`src/rtl/axis_video_pattern_gen.sv`:
```
// ---------------------------------------------------------------------------
// axis_video_pattern_gen
//
// Synthetic AXI4-Stream video source. Emits frames of FRAME_WIDTH x
// FRAME_HEIGHT 24-bit pixels in raster order. tuser marks the first pixel of
// a frame and tlast marks the last pixel of each line. tready backpressure is
// fully honoured: a presented beat is held unchanged until it is accepted.
//
// Parameters
//   FRAME_WIDTH   pixels per line (>= 8)
//   FRAME_HEIGHT  lines per frame (>= 2)
//   LINE_GAP      idle cycles (tvalid=0) after every accepted tlast beat, 0..255
//   CHECK_LOG2    checkerboard square size is 2**CHECK_LOG2 pixels
//
// Ports
//   clk                  in   clock
//   rst                  in   synchronous reset, active-low
//   enable               in   1 = run frames back to back, 0 = stop at the next
//                             frame boundary (a frame is never truncated)
//   pattern_sel          in   0 ramp, 1 colour bars, 2 checkerboard, 3 flat
//   m_axis_video_tdata   out  pixel {R[23:16], G[15:8], B[7:0]}
//   m_axis_video_tvalid  out  pixel valid
//   m_axis_video_tready  in   downstream ready
//   m_axis_video_tuser   out  start of frame, pixel (0,0) only
//   m_axis_video_tlast   out  end of line, pixel x = FRAME_WIDTH-1
//   frame_done           out  one-cycle pulse after the last pixel is accepted
//   frame_cnt            out  completed frame count, wraps 255 -> 0
//
// All outputs come straight from registers. The pixel for the next position
// is computed in the same cycle as the transfer that advances to it, so there
// is never a bubble when LINE_GAP = 0.
// ---------------------------------------------------------------------------
module axis_video_pattern_gen #(
    parameter int FRAME_WIDTH  = 20,
    parameter int FRAME_HEIGHT = 10,
    parameter int LINE_GAP     = 0,
    parameter int CHECK_LOG2   = 2
) (
    input  logic        clk,
    input  logic        rst,
    input  logic        enable,
    input  logic [1:0]  pattern_sel,
    output logic [23:0] m_axis_video_tdata,
    output logic        m_axis_video_tvalid,
    input  logic        m_axis_video_tready,
    output logic        m_axis_video_tuser,
    output logic        m_axis_video_tlast,
    output logic        frame_done,
    output logic [7:0]  frame_cnt
);

    localparam int XW = (FRAME_WIDTH  > 1) ? $clog2(FRAME_WIDTH)  : 1;
    localparam int YW = (FRAME_HEIGHT > 1) ? $clog2(FRAME_HEIGHT) : 1;
    localparam int BAR_W = FRAME_WIDTH / 8;

    localparam logic [XW-1:0] X_LAST   = XW'(FRAME_WIDTH - 1);
    localparam logic [YW-1:0] Y_LAST   = YW'(FRAME_HEIGHT - 1);
    // The gap counter is loaded with LINE_GAP-1 and the state leaves GAP on
    // the edge where it reads zero, giving exactly LINE_GAP idle cycles.
    localparam logic [7:0]    GAP_INIT = 8'((LINE_GAP > 0) ? (LINE_GAP - 1) : 0);

    typedef enum logic [1:0] {
        S_IDLE,
        S_ACTIVE,
        S_GAP
    } state_t;

    state_t          state_q;
    logic [XW-1:0]   x_q;
    logic [YW-1:0]   y_q;
    logic [7:0]      gap_q;
    logic [1:0]      sel_q;        // pattern latched at frame start
    logic [7:0]      f_q;          // frame_cnt value latched at frame start
    logic [7:0]      frame_cnt_q;
    logic [23:0]     tdata_q;
    logic            tvalid_q;
    logic            tuser_q;
    logic            tlast_q;
    logic            done_q;

    // Position and count that follow an accepted beat at (x_q, y_q)
    logic [XW-1:0]   x_d;
    logic [YW-1:0]   y_d;
    logic [7:0]      frame_cnt_d;
    logic            eol;
    logic            eof;
    logic            xfer;

    // -----------------------------------------------------------------------
    // Pixel content for a given position. The arithmetic is carried out on
    // 32-bit copies of the coordinates so that the ramp can take bits [7:0]
    // and the checkerboard can take bit CHECK_LOG2 regardless of the counter
    // widths chosen for the frame size.
    // -----------------------------------------------------------------------
    function automatic logic [23:0] pixel(
        input logic [1:0]    sel,
        input logic [XW-1:0] px,
        input logic [YW-1:0] py,
        input logic [7:0]    f
    );
        logic [31:0] xe;
        logic [31:0] ye;
        logic [31:0] bar;
        logic [31:0] chk;
        logic [23:0] p;
        xe  = 32'(px);
        ye  = 32'(py);
        bar = xe / 32'(BAR_W);
        if (bar > 32'd7) begin
            bar = 32'd7;
        end
        chk = ((xe ^ ye) >> CHECK_LOG2) & 32'd1;
        p   = 24'h000000;
        case (sel)
            2'd0: p = {xe[7:0], ye[7:0], f};
            2'd1: begin
                case (bar[2:0])
                    3'd0:    p = 24'hFFFFFF;
                    3'd1:    p = 24'hFFFF00;
                    3'd2:    p = 24'h00FFFF;
                    3'd3:    p = 24'h00FF00;
                    3'd4:    p = 24'hFF00FF;
                    3'd5:    p = 24'hFF0000;
                    3'd6:    p = 24'h0000FF;
                    default: p = 24'h000000;
                endcase
            end
            2'd2:    p = (chk != 32'd0) ? 24'hFFFFFF : 24'h000000;
            default: p = {f, f, f};
        endcase
        return p;
    endfunction

    always_comb begin
        xfer        = tvalid_q & m_axis_video_tready;
        eol         = (x_q == X_LAST);
        eof         = eol && (y_q == Y_LAST);
        x_d         = eol ? '0 : (x_q + XW'(1));
        y_d         = eof ? '0 : (eol ? (y_q + YW'(1)) : y_q);
        frame_cnt_d = eof ? (frame_cnt_q + 8'd1) : frame_cnt_q;
    end

    // -----------------------------------------------------------------------
    // Control FSM and output registers.
    // A new frame always begins at (0,0) with tuser=1, and re-samples
    // pattern_sel and the frame count on that same edge.
    // -----------------------------------------------------------------------
    always_ff @(posedge clk) begin
        if (!rst) begin
            state_q     <= S_IDLE;
            x_q         <= '0;
            y_q         <= '0;
            gap_q       <= 8'd0;
            sel_q       <= 2'd0;
            f_q         <= 8'd0;
            frame_cnt_q <= 8'd0;
            tdata_q     <= 24'h000000;
            tvalid_q    <= 1'b0;
            tuser_q     <= 1'b0;
            tlast_q     <= 1'b0;
            done_q      <= 1'b0;
        end else begin
            done_q <= 1'b0;
            case (state_q)
                S_IDLE: begin
                    if (enable) begin
                        state_q  <= S_ACTIVE;
                        x_q      <= '0;
                        y_q      <= '0;
                        sel_q    <= pattern_sel;
                        f_q      <= frame_cnt_q;
                        tdata_q  <= pixel(pattern_sel, '0, '0, frame_cnt_q);
                        tvalid_q <= 1'b1;
                        tuser_q  <= 1'b1;
                        tlast_q  <= (X_LAST == '0);
                    end
                end

                S_ACTIVE: begin
                    // Outputs are only touched on a transfer, which keeps the
                    // beat stable for as long as tready is held low.
                    if (xfer) begin
                        x_q         <= x_d;
                        y_q         <= y_d;
                        frame_cnt_q <= frame_cnt_d;
                        if (eof) begin
                            done_q <= 1'b1;
                        end
                        if (eol && (LINE_GAP > 0)) begin
                            state_q  <= S_GAP;
                            gap_q    <= GAP_INIT;
                            tvalid_q <= 1'b0;
                            tuser_q  <= 1'b0;
                            tlast_q  <= 1'b0;
                        end else if (eof) begin
                            if (enable) begin
                                sel_q    <= pattern_sel;
                                f_q      <= frame_cnt_d;
                                tdata_q  <= pixel(pattern_sel, '0, '0, frame_cnt_d);
                                tuser_q  <= 1'b1;
                                tlast_q  <= (X_LAST == '0);
                            end else begin
                                state_q  <= S_IDLE;
                                tvalid_q <= 1'b0;
                                tuser_q  <= 1'b0;
                                tlast_q  <= 1'b0;
                            end
                        end else begin
                            tdata_q <= pixel(sel_q, x_d, y_d, f_q);
                            tuser_q <= 1'b0;
                            tlast_q <= (x_d == X_LAST);
                        end
                    end
                end

                S_GAP: begin
                    if (gap_q == 8'd0) begin
                        // Position (0,0) here can only follow an end of frame,
                        // so this is where the next frame is decided.
                        if ((x_q == '0) && (y_q == '0)) begin
                            if (enable) begin
                                state_q  <= S_ACTIVE;
                                sel_q    <= pattern_sel;
                                f_q      <= frame_cnt_q;
                                tdata_q  <= pixel(pattern_sel, '0, '0, frame_cnt_q);
                                tvalid_q <= 1'b1;
                                tuser_q  <= 1'b1;
                                tlast_q  <= (X_LAST == '0);
                            end else begin
                                state_q  <= S_IDLE;
                            end
                        end else begin
                            state_q  <= S_ACTIVE;
                            tdata_q  <= pixel(sel_q, x_q, y_q, f_q);
                            tvalid_q <= 1'b1;
                            tuser_q  <= 1'b0;
                            tlast_q  <= (x_q == X_LAST);
                        end
                    end else begin
                        gap_q <= gap_q - 8'd1;
                    end
                end

                default: begin
                    state_q  <= S_IDLE;
                    tvalid_q <= 1'b0;
                    tuser_q  <= 1'b0;
                    tlast_q  <= 1'b0;
                end
            endcase
        end
    end

    assign m_axis_video_tdata  = tdata_q;
    assign m_axis_video_tvalid = tvalid_q;
    assign m_axis_video_tuser  = tuser_q;
    assign m_axis_video_tlast  = tlast_q;
    assign frame_done          = done_q;
    assign frame_cnt           = frame_cnt_q;

endmodule

```
`config.mk`:
```
export PLATFORM = asap7
export DESIGN_NAME = axis_video_pattern_gen
export DESIGN_NICKNAME = d
export VERILOG_FILES = /design/src/rtl/axis_video_pattern_gen.sv
export SDC_FILE = /design/constraint.sdc
export NUM_CORES = 1
export LEC_CHECK = 0
export ABC_CLOCK_PERIOD_IN_PS = 510
export BUFFER_PORTS_ARGS = -buffer_cell BUFx2_ASAP7_75t_R
export CELL_PAD_IN_SITES_DETAIL_PLACEMENT = 0
export CELL_PAD_IN_SITES_GLOBAL_PLACEMENT = 2
export CORE_MARGIN = 0.75
export CORE_UTILIZATION = 36
export CORNER = WC
export CTS_BUF_LIST = BUFx4_ASAP7_75t_R BUFx8_ASAP7_75t_R
export CTS_CLUSTER_DIAMETER = 40
export DETAILED_ROUTE_END_ITERATION = 6
export PLACE_DENSITY = 0.77
export SYNTH_ARGS = -nofsm -noshare
export SYNTH_HDL_FRONTEND = slang
export SYNTH_SLANG_ARGS = --single-unit
```
`constraint.sdc`:
```
# times in ps, capacitances in fF
create_clock -name clk -period 510 [get_ports clk]
set_input_delay 51 -clock clk [delete_from_list [all_inputs] [get_ports clk]]
set_output_delay 51 -clock clk [all_outputs]
set_load 10 [all_outputs]
```
==> metrics.md, run 1 <==
| Metric | Value |
|---|---|
| Status | `complete, no violations` |
| Vias | `5010` |
| Fmax | `2012 MHz` |
| Final setup vio count | `0` |
| XOR/XNOR share of the synthesized area | `0.02798` |
| Worst slack, placed | `around 0.11 ps` |
| DR vias/cell | `7.579` |
| Number of diodes | `0` |
| Slew @ Worst Pin | `135.8 ps` |
| Yosys reg bits | `56` |
| CTS Hold Bufs | `0` |
| Routed len/inst | `2.340 microns` |
| Largest net degree at the start of global routing | `23` |
| WP data required | `around 600 ps` |
| Antenna Nets Post-Route | `0` |
| I/O Pins | `42` |
| Worst Path Buf+Inv | `2` |
| Clock Skew | `5.727 ps` |
| Count of warnings emitted by yosys | `1` |
| Power consumption | `~0.24 mW` |
| Dpl cells | `651` |
| Fin Hold WS | `14.48 ps` |
| Syn nets | `540` |
| Setup ws final | `12.97 ps` |
| CP top delay family | `simple AND/OR/NAND/NOR gates` |
| Nets | `570` |
| R2r setup slk | `13 ps` |
| Synth-to-layout area growth | `7.729%` |
| Clk Latency, worst-skew pair | `approximately 90 ps` |
| PD cells | `3574 nW/um^2` |
| Post-Route WL | `1.547 mm` |
| GR Util All Layers | `0.08803` |
| Max-slew violation count | `0` |
| CTS root buffer | `BUFx4` |
| Share of cells above drive strength 1 | `0.4496` |
| Storage element area | `16.36 sq um` |
| Cells after synthesis | `around 530` |
| Top cells by area, synth | `DFFHQNx1 (26%), OA21x2 (9.0%), AO21x1 (5.1%), OA211x2 (4.8%), BUFx2 (4.5%)` |
| Hold Vio Cnt, Final | `0` |
| Port Buffers | `41` |
| Synth Flop Type | `DFFHQNx1` |
| Routed M2 length | `703 microns` |
| CP Cell Sequence | `BUFx2, INVx1, OR3x1, AOI21x1, NOR3x1, OR5x1, OA211x2` |
| Worst VDD drop | `around 1200 uV` |
| Crit path capture type | `register` |
| Worst min path class | `input port to register` |
| # fillers | `852` |
| Compound-cell area share of the yosys netlist | `0.3335` |
| Initial core utilization | `0.3707` |
| M4 routed WL | `approximately 130 microns` |
| Adder-cell share of the synthesized area | `0.01239` |
| CTS buffer count | `5` |
| Synth async-reset ratio | `0` |
| Vias in the first global route | `roughly 4400` |
| GRT overflow | `0` |
| Post-route minimum period | `497.0 ps` |
| Area share of the largest cell type after synthesis | `0.2569` |
| Die W | `14.79 microns` |
| Synth Cell Area | `63.57 sq um` |
| Post-synthesis average cell area | `0.1190 sq um` |
| M3 wire len | `about 700 microns` |
| Synth area leader | `DFFHQNx1` |
| Type of the worst setup path | `register to register` |
| Detailed Route Iter0 Violations | `111` |
| Row count | `48` |
| Post-DP HPWL | `1.202 mm` |
| Cell area after layout | `68.48 sq um` |
| Clock Tree Buf Depth | `2` |
| Drt first pass iters | `4` |
| Crit path launch type | `register` |
| Final cycle utilization of the critical path | `0.9746` |
| Chip height | `between 10 and 15 microns` |
| Top sig layer | `M5` |
| CTS tree | `done` |
| Clk slew on worst S/H paths | `48 ps` |
| CP Max Fanout | `5` |
| Max_cap viols | `0` |
| Worst relative slew slack | `0.5758` |
| TNS Setup | `0 ps` |
| Largest family of logic cells by synthesized area | `compound AO/OA/AOI/OAI gates` |
| H-tree levels | `2` |
| Critical path's largest stage delay | `120 ps` |
| Core area | `171.5 sq um` |
| Post-route insts no fill | `661` |
| Area of the multi-input gates | `39.82 sq um` |
| First-pass GRT wire length | `2.369 mm` |
| DRC Markers | `0` |
| Pleak | `892.4 nW` |
| Die area | `between 200 and 250 sq um` |
| Sequential fraction of the synthesis area | `0.2569` |
| # clock sinks | `56` |
| GPL Wtd Cong | `between 0.5 and 0.6` |
| Simple-Gate Fraction of Synth Area | `0.2523` |
| Crit path DAT | `586 ps` |
| Post-synth cell types | `42` |
| Cell Area, Placed | `67.35 sq um` |
| Critical path's slowest cell | `DFFHQNx1` |
| Final core occ | `0.3994` |
[cell families after synthesis]
| logic type | Yosys count |
|---|---|
| buffers and inverters | 114 |
| AOI/OAI and AO/OA | 176 |
| DFF | 56 |
| adders and majority gates | 6 |
| xor gates and xnor gates | 11 |
| and+or+nand+nor | 171 |
[final timing paths]
kind,from,to,cells past startpoint
hold / removal,enable,state_q[0],3
hold reg to reg,m_axis_video_tdata[3],m_axis_video_tdata[3],1
setup / recovery,x_q[4],m_axis_video_tdata[0],7
setup reg to reg,x_q[4],m_axis_video_tdata[0],7
[tightest hold or removal path, stage by stage]
cell and delay [ps]:
BUFx2 38, INVx1 24, AOI21x1 17
[Yosys cell counts, types with 6 or more instances]
library cell  count
INVx1            55
XNOR2x2           8
NAND2x1          27
DFFHQNx1         56
NOR2x1           26
AND3x1           15
OAI21x1           6
AO221x1           6
AOI21x1           6
OR2x2            11
BUFx6f            8
OR4x1            12
OR3x1            29
MAJx2             6
OA211x2          26
OA21x2           56
BUFx2            39
OA31x2            8
AO21x1           37
BUFx3            11
AND2x2           30
[cell usage in the layout, fill, tap and decap left out, types with 6 or more instances in the layout]
master    instances
INVx1            55
AOI21x1           6
AO21x1           37
XNOR2x2           8
OR2x2            11
OR4x1            12
OAI21x1           6
NOR2x1           26
AND3x1           15
BUFx2            76
MAJx2             6
AND2x2           30
NAND2x1          27
OA211x2          26
OA21x2           56
OA31x2            8
DFFHQNx1         54
AO221x1           6
OR3x1            29
[metal layers]
layer  global-route usage  vias to the layer above
M2                 0.2264                     2812
M5                0.01507                        0
M6                      0                        0
M4                0.02353                       16
M7                      0                        -
M1                      -                     1930
M3                 0.1626                      252
[flip-flops by register name (all words and copies together) (netlist names)]
name,flops
y_q,4
f_q,8
m_axis_video_tvalid,1
m_axis_video_tlast,1
m_axis_video_tdata,24
m_axis_video_tuser,1
sel_q,2
x_q,5
frame_done,1
state_q,1
frame_cnt,8
[cell type report]
cell class,count,area share
Clock buffer,6,0.01001
Clock inverter,2,0.002555
Inverter,56,0.03598
Multi-Input combinational cell,364,0.5814
Sequential cell,56,0.2389
Tap cell,96,0.04088
Timing Repair Buffer,81,0.09027
[report_power, final]
group | switching (mW) | leakage [nW] | internal [mW] | total, mW
Clock | 0.0347 | 14.4 | 0.0208 | 0.0555
Sequential | 0.00337 | 151 | 0.109 | 0.113
Combinational | 0.0465 | 727 | 0.0292 | 0.0764
[timing repair]
action / 4_1_cts / 5_1_grt
setup buffers: 0 / 2
pin swaps: 0 / 1
cloned: 0 / 0
hold endpoints to repair: 0 / 0
endpoints found under the setup margin: 4 / 9
resized for setup: 3 / 2
(Power assumes the default switching activity.)
==> run 2: changes to the inputs <==
--- a/config.mk
+++ b/config.mk
@@ -6,7 +6,7 @@
 export NUM_CORES = 1
 export LEC_CHECK = 0
 export ABC_CLOCK_PERIOD_IN_PS = 510
-export BUFFER_PORTS_ARGS = -buffer_cell BUFx2_ASAP7_75t_R
+export BUFFER_PORTS_ARGS = -buffer_cell BUFx4_ASAP7_75t_R
 export CELL_PAD_IN_SITES_DETAIL_PLACEMENT = 0
 export CELL_PAD_IN_SITES_GLOBAL_PLACEMENT = 2
 export CORE_MARGIN = 0.75
==> metrics.md, run 2 (synthesized netlist as in run 1, its figures left out) <==
| Metric | Value |
|---|---|
| Post-Route WL | `1.568 mm` |
| GR Util All Layers | `0.08862` |
| Post-DP HPWL | `1.186 mm` |
| Post-route minimum period | `503.4 ps` |
| Reg power frac | `0.455` |
| Setup ws final | `6.646 ps` |
| Most common cell after layout, fill and taps aside | `OA21x2` |
| CTS buffer count | `5` |
| M3 wire len | `716 microns` |
| Crit path DAT | `596 ps` |
| # fillers | `894` |
| Worst min path class | `input port to register` |
| Initial core utilization | `0.3707` |
| Clk slew on worst S/H paths | `50 ps` |
| Final cycle utilization of the critical path | `0.9870` |
| Final core occ | `0.4077` |
| Worst relative slew slack | `0.5230` |
| Net Switching | `0.08801 mW` |
| I/O Pins | `42` |
| Type of the worst setup path | `register to register` |
| Sw Share | `0.3548` |
| Vias | `5028` |
| Crit path capture type | `register` |
| Vias in the first global route | `about 4500` |
| Fin Hold WS | `around 16 ps` |
| Max-slew violation count | `0` |
| Fmax | `around 2000 MHz` |
| PD cells | `3549 nW/um^2` |
| Largest net degree at the start of global routing | `49` |
| Clock Tree Buf Depth | `2` |
| CP Cell Sequence | `BUFx2, OR2x6, OR3x1, AOI21x1, NOR3x1, OR5x1, OA211x2` |
| WP data required | `603 ps` |
| M4 routed WL | `121 microns` |
| Final setup vio count | `0` |
| Status | `complete, no violations` |
| Share of cells above drive strength 1 | `0.4531` |
| Max reg flops | `24` |
| Number of diodes | `0` |
| Routed M2 length | `between 700 and 800 microns` |
| Internal power | `~0.16 mW` |
| Crit path launch type | `register` |
| CTS root buffer | `BUFx4` |
| DR vias/cell | `7.607` |
| Die area | `218.7 sq um` |
| Antenna Nets Post-Route | `0` |
| Port Buffers | `41` |
| Worst slack, placed | `4.367 ps` |
| Pleak | `955.0 nW` |
| Gate power share | `0.322` |
| Synth-to-layout area growth | `9.954%` |
| Die W | `about 15 microns` |
| CP Max Fanout | `7` |
| Commonest cells after routing, fill and taps aside | `OA21x2 (56), INVx1 (55), DFFHQNx1 (53), BUFx4 (46), AO21x1 (36)` |
| DRC Markers | `0` |
| Max_cap viols | `0` |
| Routed len/inst | `2.372 microns` |
| Drt first pass iters | `3` |
| Power consumption | `0.2480 mW` |
| Clk Latency, worst-skew pair | `92 ps` |
| Core area | `171.5 sq um` |
| Clock power share | `0.223` |
| Row count | `48` |
| # clock sinks | `56` |
| CTS tree | `done` |
| Slew @ Worst Pin | `152.7 ps` |
| Detailed Route Iter0 Violations | `between 100 and 150` |
| Hold Vio Cnt, Final | `0` |
| CTS Hold Bufs | `0` |
| GPL Wtd Cong | `0.5823` |
| Chip height | `approximately 15 microns` |
| GRT overflow | `0` |
| Nets | `570` |
| Critical path's largest stage delay | `122 ps` |
| Critical path's slowest cell | `DFFHQNx2` |
| Worst VDD drop | `1399 uV` |
| H-tree levels | `2` |
| Clock Skew | `8.113 ps` |
| First-pass GRT wire length | `2.421 mm` |
run 2: per-layer routing:
| layer | GRT usage | share of wire |
|---|---|---|
| M7 | 0 | 0 |
| M6 | 0 | 0 |
| M5 | 0.01333 | 0.011 |
| M4 | 0.02093 | 0.077 |
| M3 | 0.1641 | 0.46 |
| M2 | 0.2315 | 0.45 |
run 2: per-stage QoR:
stage          instance area (sq um)  instances  TNS [ps]
2_1_floorplan                  63.57        534         0
6_report                       69.90        661         0
5_1_grt                        69.90        661    -1.720
3_3_place_gp                   68.04        644         0
3_5_place_dp                   68.04        644         0
4_1_cts                        69.12        653         0
run 2: critical path, delay by kind of cell (launching register included):
| family | cells | cell delay (ps) |
|---|---|---|
| AO/OA/AOI/OAI | 2 | 106 |
| flip-flops | 1 | 122 |
| buffers and inverters | 1 | 47 |
| AND/OR/NAND/NOR | 4 | 229 |
run 2: layout make-up:
class                           instances  area (sq um)  share of cell area
Clock buffer                            5        0.5103            0.007301
Clock inverter                          3        0.4957            0.007092
Inverter                               56         2.464             0.03525
Multi-Input combinational cell        364         39.83              0.5699
Sequential cell                        56         16.37              0.2343
Tap cell                               96         2.799             0.04005
Timing Repair Buffer                   81         7.421              0.1062
run 2: worst paths after layout:
check	depth (start not counted)	to	slack, ps	from
setup reg to reg	7	m_axis_video_tdata[0]	7	x_q[1]
setup / recovery	7	m_axis_video_tdata[0]	7	x_q[1]
hold reg to reg	1	m_axis_video_tdata[22]	93	m_axis_video_tdata[22]
hold / removal	3	state_q[0]	16	enable
run 2: power groups by stage:
stage	sequential (mW)	clock [mW]	combinational, mW
floorplan	0.116	0	0.0676
global placement	0.117	0	0.0791
detailed placement	0.117	0	0.0793
CTS	0.113	0.0569	0.0796
global route	0.113	0.0596	0.0829
finish	0.113	0.0552	0.0799
run 2: what timing repair did:
item / in CTS / in global routing
pin swaps: 0 / 8
setup endpoints to repair: 2 / 25
resized for setup: 0 / 9
setup buffers: 1 / 8
==> run 3: changes to the inputs <==
--- a/config.mk
+++ b/config.mk
@@ -16,6 +16,7 @@
 export CTS_CLUSTER_DIAMETER = 40
 export DETAILED_ROUTE_END_ITERATION = 6
 export PLACE_DENSITY = 0.77
+export REMOVE_ABC_BUFFERS = 1
 export SYNTH_ARGS = -nofsm -noshare
 export SYNTH_HDL_FRONTEND = slang
 export SYNTH_SLANG_ARGS = --single-unit
==> metrics.md, run 3 (synthesized netlist as in run 1, its figures left out) <==
| Metric | Value |
|---|---|
| Status | `complete, no violations` |
| Core area | `between 150 and 200 sq um` |
| Clock Tree Buf Depth | `2` |
| Fin Hold WS | `~20 ps` |
| # clock sinks | `56` |
| Largest net degree at the start of global routing | `26` |
| Final setup vio count | `0` |
| Chip height | `14.79 microns` |
| Hold Vio Cnt, Final | `0` |
| Clock Skew | `just under 8 ps` |
| Drt first pass iters | `4` |
| Commonest cells after routing, fill and taps aside | `OA21x2 (56), DFFHQNx1 (56), INVx1 (55), BUFx4 (46), AO21x1 (36)` |
| Pleak | `944.8 nW` |
| CP startpoint | `x_q[1]` |
| Type of the worst setup path | `register to register` |
| I/O Pins | `42` |
| Crit path capture type | `register` |
| Vias in the first global route | `between 4000 and 5000` |
| Share of cells above drive strength 1 | `0.4439` |
| Max_cap viols | `0` |
| GR Util All Layers | `0.08912` |
| Critical path's slowest cell | `DFFHQNx1` |
| Post-route insts no fill | `657` |
| CTS Hold Bufs | `0` |
| Worst min path class | `input port to register` |
| RR Startpoint | `x_q[1]` |
| Crit path DAT | `between 500 and 600 ps` |
| Vias | `~5000` |
| Routed len/inst | `approximately 2.4 microns` |
| DR vias/cell | `7.624` |
| Critical path's largest stage delay | `~95 ps` |
| Cell area after layout | `a little under 70 sq um` |
| Worst VDD drop | `1300 uV` |
| Crit path launch type | `register` |
| Max-slew violation count | `0` |
| Cell Area, Placed | `68.15 sq um` |
| Post-DP HPWL | `around 1.2 mm` |
| CTS buffer count | `5` |
| Final cycle utilization of the critical path | `0.9696` |
| Port Buffers | `41` |
| Max reg flops | `24` |
| Die W | `14.79 microns` |
| Clk Latency, worst-skew pair | `91 ps` |
| First-pass GRT wire length | `2.392 mm` |
| Setup ws final | `between 15 and 20 ps` |
| Dpl cells | `about 640` |
| GPL Wtd Cong | `0.5676` |
| Slew @ Worst Pin | `127.5 ps` |
| Die area | `218.7 sq um` |
| Fmax | `2022 MHz` |
| Clk slew on worst S/H paths | `50 ps` |
| Post-route minimum period | `494.5 ps` |
| GRT overflow | `0` |
| Hold Crit Start | `enable` |
| Initial core utilization | `0.3707` |
| PD cells | `3587 nW/um^2` |
| Detailed Route Iter0 Violations | `about 110` |
| WP data required | `579 ps` |
| Antenna Nets Post-Route | `0` |
| TNS Setup | `0 ps` |
| Worst relative slew slack | `0.6016` |
| Synth-to-layout area growth | `9.426%` |
| H-tree levels | `2` |
| Final core occ | `0.4057` |
| Worst slack, placed | `-6.867 ps` |
| CTS root buffer | `BUFx4` |
| Power consumption | `between 0.2 and 0.25 mW` |
| CP Max Fanout | `15` |
| CTS tree | `done` |
| CP Cell Sequence | `BUFx6f, NOR3x2, AND4x2, BUFx3, AND4x1, OR4x1, OA21x2, OA31x2` |
| DRC Markers | `0` |
| Number of diodes | `0` |
| RSZ-0062 raised after global routing | `no` |
| Post-Route WL | `1.585 mm` |
| Row count | `48` |
| Nets | `566` |
-- run 3: timing repair --
item | in CTS | in global routing
pin swaps | 1 | 1
resized for setup | 1 | 1
setup buffers | 0 | 4
gates cloned | 1 | 0
endpoints found under the setup margin | 5 | 8
endpoints found under the hold margin | 0 | 0
-- run 3: final cells by class --
| class | count | area, sq um |
|---|---|---|
| fill | 903 | 101.9 |
| multi-input combinational | 365 | 40.05 |
| sequential | 56 | 16.33 |
| timing repair buffer | 76 | 7.057 |
| tap | 96 | 2.799 |
| inverter | 56 | 2.464 |
| clock buffer | 6 | 0.6853 |
| clock inverter | 2 | 0.1750 |
-- run 3: worst max-delay path, delay by kind of cell (launching register included) --
family | cells | cell delay [ps]
AO/OA/AOI/OAI | 2 | 85
buffers and inverters | 2 | 96
AND/OR/NAND/NOR | 4 | 193
flip-flops | 1 | 95
-- run 3: worst paths after layout --
| path | to | slack [ps] | cells past startpoint |
|---|---|---|---|
| max | m_axis_video_tdata[10] | 15 | 8 |
| min | state_q[0] | 20 | 3 |
| max reg2reg | m_axis_video_tdata[10] | 15 | 8 |
| min reg2reg | m_axis_video_tdata[14] | 92 | 1 |
-- run 3: layer usage --
metal  vias to the layer above  track usage  routed length [microns]
M1                        1924            -                        -
M2                        2785       0.2350                      736
M3                         270       0.1627                      705
M4                          30      0.01945                      116
M5                           0      0.01585                       26
M6                           0            0                        0
M7                           -            0                        0
-- run 3: report_power, final --
| group | total [mW] | switching [mW] | leakage [nW] | internal [mW] |
|---|---|---|---|---|
| combinational | 0.0802 | 0.0471 | 781 | 0.0324 |
| sequential | 0.113 | 0.00325 | 150 | 0.109 |
| clock | 0.0565 | 0.0356 | 14.4 | 0.0208 |
